===== config.mk =====
export PLATFORM = ihp-sg13g2
export DESIGN_NAME = xoodoo_perm_engine
export DESIGN_NICKNAME = d
export VERILOG_FILES = /design/src/rtl/xoodoo_perm_engine.sv
export SDC_FILE = /design/constraint.sdc
export NUM_CORES = 2
export LEC_CHECK = 0
export BUFFER_PORTS_ARGS = -buffer_cell sg13g2_buf_4
export CAP_MARGIN = 30
export CELL_PAD_IN_SITES_DETAIL_PLACEMENT = 1
export CELL_PAD_IN_SITES_GLOBAL_PLACEMENT = 1
export CORE_MARGIN = 35
export CORE_UTILIZATION = 40
export CTS_CLUSTER_SIZE = 4
export DETAILED_ROUTE_END_ITERATION = 7
export PLACE_DENSITY_LB_ADDON = 0.12
export REMOVE_ABC_BUFFERS = 1
export SYNTH_ARGS = -nofsm -noshare
export SYNTH_HDL_FRONTEND = slang
export SYNTH_SLANG_ARGS = --single-unit

===== constraint.sdc =====
create_clock -name eph1 -period 1.45 [get_ports eph1]
set_input_delay 0.145 -clock eph1 [delete_from_list [all_inputs] [get_ports eph1]]
set_output_delay 0.145 -clock eph1 [all_outputs]
set_load 0.01 [all_outputs]

===== src/rtl/xoodoo_perm_engine.sv =====
// Xoodoo[n] permutation engine with valid/ready handshakes.
// RPC rounds are unrolled per clock. The round count n is chosen at run time
// and applied as the last n rounds of Xoodoo[12] (constants C[12-n..11]).
// An illegal n runs as n=12 and reports cfg_err together with the result.
// Optional feature macro: XOODOO_ABORT_EN adds an 'abort' input. When abort is
// high in RUN or DONE, the engine drops its work and returns to IDLE.
module xoodoo_perm_engine #(
    parameter int RPC        = 1,
    parameter int MAX_ROUNDS = 12
) (
    input  logic         eph1,
    input  logic         reset_n,
    input  logic         in_valid,
    output logic         in_ready,
    input  logic [383:0] state_in,
    input  logic [3:0]   nr_rounds,
    output logic         out_valid,
    input  logic         out_ready,
    output logic [383:0] state_out,
    output logic         cfg_err,
`ifdef XOODOO_ABORT_EN
    input  logic         abort,
`endif
    output logic         busy
);

    generate
        if (!(RPC == 1 || RPC == 2 || RPC == 3 || RPC == 4 || RPC == 6 || RPC == 12)) begin : g_bad_rpc
            $error("xoodoo_perm_engine: RPC must be one of 1, 2, 3, 4, 6, 12");
        end
        if (MAX_ROUNDS != 12) begin : g_bad_max_rounds
            $error("xoodoo_perm_engine: MAX_ROUNDS must be 12");
        end
    endgenerate

    localparam logic [3:0] RPC_L  = 4'(RPC);
    localparam logic [3:0] LAST_K = 4'd12;

    typedef enum logic [1:0] {
        IDLE = 2'd0,
        RUN  = 2'd1,
        DONE = 2'd2
    } state_t;

    state_t       state_q, state_d;
    logic [383:0] lanes_q, lanes_d;
    logic [3:0]   k_q, k_d;
    logic         cfg_err_q, cfg_err_d;
    logic         in_ready_q, in_ready_d;
    logic         out_valid_q, out_valid_d;
    logic         busy_q, busy_d;

    logic [383:0] rounds_s;
    logic         n_legal_s;
    logic [3:0]   k_start_s;
    logic         last_step_s;
    logic         abort_s;

    // Round constant C[idx]; out-of-range indices never occur in RUN.
    function automatic logic [31:0] round_const(input logic [3:0] idx);
        logic [31:0] c;
        case (idx)
            4'd0:    c = 32'h0000_0058;
            4'd1:    c = 32'h0000_0038;
            4'd2:    c = 32'h0000_03C0;
            4'd3:    c = 32'h0000_00D0;
            4'd4:    c = 32'h0000_0120;
            4'd5:    c = 32'h0000_0014;
            4'd6:    c = 32'h0000_0060;
            4'd7:    c = 32'h0000_002C;
            4'd8:    c = 32'h0000_0380;
            4'd9:    c = 32'h0000_00F0;
            4'd10:   c = 32'h0000_01A0;
            4'd11:   c = 32'h0000_0012;
            default: c = 32'h0000_0000;
        endcase
        return c;
    endfunction

    // 32-bit rotate left by a constant amount in 1..31.
    function automatic logic [31:0] rol32(input logic [31:0] v, input int amt);
        return (v << amt) | (v >> (32 - amt));
    endfunction

    // Byte-string order <-> lane order. Lane i holds bytes 4i..4i+3 little-endian,
    // so the whole conversion is a reversal of the 48 bytes (its own inverse).
    function automatic logic [383:0] swap_bytes(input logic [383:0] v);
        logic [383:0] r;
        for (int j = 0; j < 48; j++) begin
            r[8*j +: 8] = v[383-8*j -: 8];
        end
        return r;
    endfunction

    // One Xoodoo round on the lane-ordered state; lane (x,y) sits at index x+4y.
    function automatic logic [383:0] xoodoo_round(input logic [383:0] s, input logic [31:0] rc);
        logic [31:0]  a [12];
        logic [31:0]  w [12];
        logic [31:0]  p [4];
        logic [31:0]  e [4];
        logic [383:0] r;
        for (int i = 0; i < 12; i++) begin
            a[i] = s[32*i +: 32];
        end
        // theta: column parity folded back with shifts (1,5) and (1,14)
        for (int x = 0; x < 4; x++) begin
            p[x] = a[x] ^ a[4+x] ^ a[8+x];
        end
        for (int x = 0; x < 4; x++) begin
            e[x] = rol32(p[(x+3)%4], 5) ^ rol32(p[(x+3)%4], 14);
        end
        for (int i = 0; i < 12; i++) begin
            a[i] = a[i] ^ e[i%4];
        end
        // rho-west: plane1 by (1,0), plane2 by (0,11)
        for (int x = 0; x < 4; x++) begin
            w[x]   = a[x];
            w[4+x] = a[4+((x+3)%4)];
            w[8+x] = rol32(a[8+x], 11);
        end
        // iota
        w[0] = w[0] ^ rc;
        // chi
        for (int x = 0; x < 4; x++) begin
            a[x]   = w[x]   ^ (~w[4+x] & w[8+x]);
            a[4+x] = w[4+x] ^ (~w[8+x] & w[x]);
            a[8+x] = w[8+x] ^ (~w[x]   & w[4+x]);
        end
        // rho-east: plane1 by (0,1), plane2 by (2,8)
        for (int x = 0; x < 4; x++) begin
            r[32*x +: 32]     = a[x];
            r[32*(4+x) +: 32] = rol32(a[4+x], 1);
            r[32*(8+x) +: 32] = rol32(a[8+((x+2)%4)], 8);
        end
        return r;
    endfunction

`ifdef XOODOO_ABORT_EN
    assign abort_s = abort;
`else
    assign abort_s = 1'b0;
`endif

    // Validate requested round count and derive the starting round index.
    always_comb begin
        n_legal_s = 1'b0;
        k_start_s = 4'd0;
        if ((nr_rounds >= RPC_L) && (nr_rounds <= LAST_K) && ((nr_rounds % RPC_L) == 4'd0)) begin
            n_legal_s = 1'b1;
            k_start_s = LAST_K - nr_rounds;
        end else begin
            n_legal_s = 1'b0;
            k_start_s = 4'd0;
        end
    end

    // Unrolled datapath: RPC consecutive rounds starting at constant index k.
    always_comb begin
        rounds_s = lanes_q;
        for (int r = 0; r < RPC; r++) begin
            rounds_s = xoodoo_round(rounds_s, round_const(k_q + 4'(r)));
        end
    end

    assign last_step_s = (({1'b0, k_q} + {1'b0, RPC_L}) >= {1'b0, LAST_K});

    // FSM next-state and registered-output decode.
    always_comb begin
        state_d     = state_q;
        lanes_d     = lanes_q;
        k_d         = k_q;
        cfg_err_d   = cfg_err_q;
        in_ready_d  = in_ready_q;
        out_valid_d = out_valid_q;
        busy_d      = busy_q;
        case (state_q)
            IDLE: begin
                if (in_valid) begin
                    state_d     = RUN;
                    lanes_d     = swap_bytes(state_in);
                    k_d         = k_start_s;
                    cfg_err_d   = ~n_legal_s;
                    in_ready_d  = 1'b0;
                    out_valid_d = 1'b0;
                    busy_d      = 1'b1;
                end else begin
                    state_d = IDLE;
                end
            end
            RUN: begin
                if (abort_s) begin
                    state_d     = IDLE;
                    cfg_err_d   = 1'b0;
                    in_ready_d  = 1'b1;
                    out_valid_d = 1'b0;
                    busy_d      = 1'b0;
                end else begin
                    lanes_d = rounds_s;
                    k_d     = k_q + RPC_L;
                    if (last_step_s) begin
                        state_d     = DONE;
                        out_valid_d = 1'b1;
                        busy_d      = 1'b0;
                    end else begin
                        state_d = RUN;
                    end
                end
            end
            DONE: begin
                if (abort_s) begin
                    state_d     = IDLE;
                    cfg_err_d   = 1'b0;
                    in_ready_d  = 1'b1;
                    out_valid_d = 1'b0;
                end else if (out_ready) begin
                    state_d     = IDLE;
                    in_ready_d  = 1'b1;
                    out_valid_d = 1'b0;
                end else begin
                    state_d = DONE;
                end
            end
            default: begin
                state_d     = IDLE;
                k_d         = 4'd0;
                cfg_err_d   = 1'b0;
                in_ready_d  = 1'b1;
                out_valid_d = 1'b0;
                busy_d      = 1'b0;
            end
        endcase
    end

    // State and result registers with asynchronous reset.
    always_ff @(posedge eph1 or negedge reset_n) begin
        if (!reset_n) begin
            state_q     <= IDLE;
            lanes_q     <= 384'd0;
            k_q         <= 4'd0;
            cfg_err_q   <= 1'b0;
            in_ready_q  <= 1'b1;
            out_valid_q <= 1'b0;
            busy_q      <= 1'b0;
        end else begin
            state_q     <= state_d;
            lanes_q     <= lanes_d;
            k_q         <= k_d;
            cfg_err_q   <= cfg_err_d;
            in_ready_q  <= in_ready_d;
            out_valid_q <= out_valid_d;
            busy_q      <= busy_d;
        end
    end

    assign in_ready  = in_ready_q;
    assign out_valid = out_valid_q;
    assign busy      = busy_q;
    assign cfg_err   = cfg_err_q;
    assign state_out = swap_bytes(lanes_q);

endmodule


==> results.ini <==
[run_status]
status = complete, but fails checks
violations = max-fanout violations, negative setup slack

[logic_synthesis]
synth_compound_gate_area_share_pct = 23.6
yosysSeqAreaShare_pct = 30.6
ys_ff_latch = 394
synth_top_area_share_pct = 30.6
syn_avg_cell_area_sq_um = 13.7
syn_inst = 4617
synth_comb_area_leader = XOR/XNOR gates
netlist_top_cells_area = dfrbpq_1, xnor2_1, xor2_1
yosys.area_share.simple_pct = 10.2
synth_mux_area_share_pct = 0.0287
synth_area_sq_mm = 0.0631
yosysTopAreaCell = dfrbpq_1
synth_xor_area_share_pct = 26.8
yosys_warnings = 1
ys_types = 26

[critical_path]
endpoint_kind = flop
reg2reg_depth = 9
rrSetupSlack_ps = -620
critPathLaunchType = flop
r2r-start = lanes_q[345]
worstPathMaxFanout = 2
timing.rr.end = lanes_q[335]
critPathRequiredTime_ps = 1660
worst-setup-path-type = flop to flop
critPathArrivalTime_ps = 2290

[sta]
setup_tns_ps = -122690
drv_fanout = 1
tightest_slew_ps = 436
max_freq_mhz = 482
setup_viol = 385
min_period_ps = 2070
period_share_pct = 143
finalClockSkew_ps = 13.9
hold_viol = 0
whs_ps = 56.7
fin_ws_ps = -623
maxSlewViolCount = 0
rsz0062_at_grt = true
slew_headroom_pct = 82.6

[drt]
dr_wl_metal4_mm = 39.0
drt-total-wl_mm = 349
first_pass_iters = 5
drtIter0Drc = 5146
via_count = 48300
ant_nets = 0
dr_wl_metal3_mm = 150
remaining_drc_errors = 0
top_layer = Metal5
metal2_length_mm = 156
routedWlPerCell_um = 49.3
via_per_inst = 6.83

[cells_and_area]
final_cell_mix = buf_1, buf_4, o21ai_1, xnor2_1, xor2_1
layout-drive-gt1-share_pct = 27.7
areaGrowthSynthToFinish_pct = 57.9
layout_commonest_cell = buf_1
diodes = 0
nNetsFinal = 7457

[clocking]
root_buffer = buf_16
clock_latency_ps = 360
cts_max_level = 4
clk_pin_slew_worst_paths_ps = 20
cts_max_path_buffers = 3
cts_tree = built
clock_sinks = 394
cts_buffers = 116

[grt]
grt_pass1_vias = 44700
antenna_found_initial = 0
grt_pass1_wl_mm = 444
grt_max_degree = 17
grt_use_total_pct = 19.2
grt_overflow = 0

[hold_path]
hold_end = lanes_q[373]
holdCritStartpoint = state_in[13]
hold_depth = 3
hp-class = input port to flop

[placement]
dp_hpwl_mm = 280
place_ws_ps = -555
port_buffers = 779
gp_congestion = 0.625

[floorplanning]
nWellTaps = 0
io_pins = 780
die_h_um = 467
fp.dieW_um = 467
rows = 104
dieArea_sq_mm = 0.218
core_sq_mm = 0.156
start_util_pct = 40.5

[flow_run]
drv_cap = 0

==> worst max-delay path, stage by stage, from the launching register on <==
cell and delay (ps):
dfrbpq_2 200, xnor2_1 240, xnor2_1 270, buf_2 160, xor2_1 120, buf_2 120, xor2_1 190, nand2_2 120
xor2_1 350, o21ai_1 160
==> worst max path at each step <==
stage,from,to,slack (ps)
floorplan,state_q[0],lanes_q[134],-15480
global placement,lanes_q[351],lanes_q[120],-550
detailed placement,lanes_q[79],lanes_q[325],-550
CTS,lanes_q[345],lanes_q[326],-440
global route,lanes_q[345],lanes_q[335],-630
finish,lanes_q[345],lanes_q[335],-620
==> metal layers <==
layer	up-vias	global-route usage, %
Metal1	20600	-
Metal5	-	0.303
Metal3	3658	30.6
Metal4	188	3.08
Metal2	23900	44.3
==> registers in the layout, summed over array words and instances, names as in the netlist <==
| signal | count |
|---|---|
| busy | 1 |
| state_q | 2 |
| lanes_q | 384 |
| in_ready | 1 |
| out_valid | 1 |
| k_q | 4 |
| cfg_err | 1 |
==> cells by family (layout without fill, tap and decap cells) <==
kind of cell    after synthesis  after routing
buf+inv                     673           3133
simple gates                819            819
flops                       394            394
compound gates             1565           1565
xor+xnor                   1165           1165
mux                           1              1
==> cells in the mapped netlist <==
master,number
o21ai_1,780
xnor2_1,647
xor2_1,518
nor2_1,477
buf_1,395
dfrbpq_1,394
a21oi_1,393
a22oi_1,389
buf_2,261
nor2b_1,135
nand2_1,96
nand2b_1,88
buf_8,11
inv_1,5
nand3_1,5
nor3_1,5
and2_1,4
or2_1,3
a21o_1,2
nand3b_1,2
or4_1,2
a221oi_1,1
and3_1,1
buf_16,1
mux2_1,1
or3_1,1
==> what timing repair did <==
| item | 4_1_cts | 5_1_grt |
|---|---|---|
| endpoints found under the setup margin | 384 | 384 |
| hold endpoints to repair | 182 | 18 |
| pin swaps | 457 | 433 |
| hold buffers | 181 | 18 |
| gates cloned | 0 | 0 |
| gates resized for setup | 357 | 258 |
| setup buffers | 290 | 153 |
==> through the flow <==
stage	cell area (sq um)	cells	utilization [%]
after floorplan	57600	3949	-
after global placement	85400	6397	54.7
after detailed placement	85400	6401	54.7
after CTS	97500	6949	62.5
after global routing	99700	7077	63.9
final	99700	7077	63.9
==> area by class of cell <==
class	count	area, sq um
Clock buffer	129	5850
Inverter	5	27.2
Clock inverter	1	7.26
Timing Repair Buffer	2998	35400
Sequential cell	394	19500
Multi-Input combinational cell	3550	38900
Fill cell	10600	56400
Power is not shown: default switching activity piles up to over one toggle a cycle in this logic, so the estimate is an artifact.
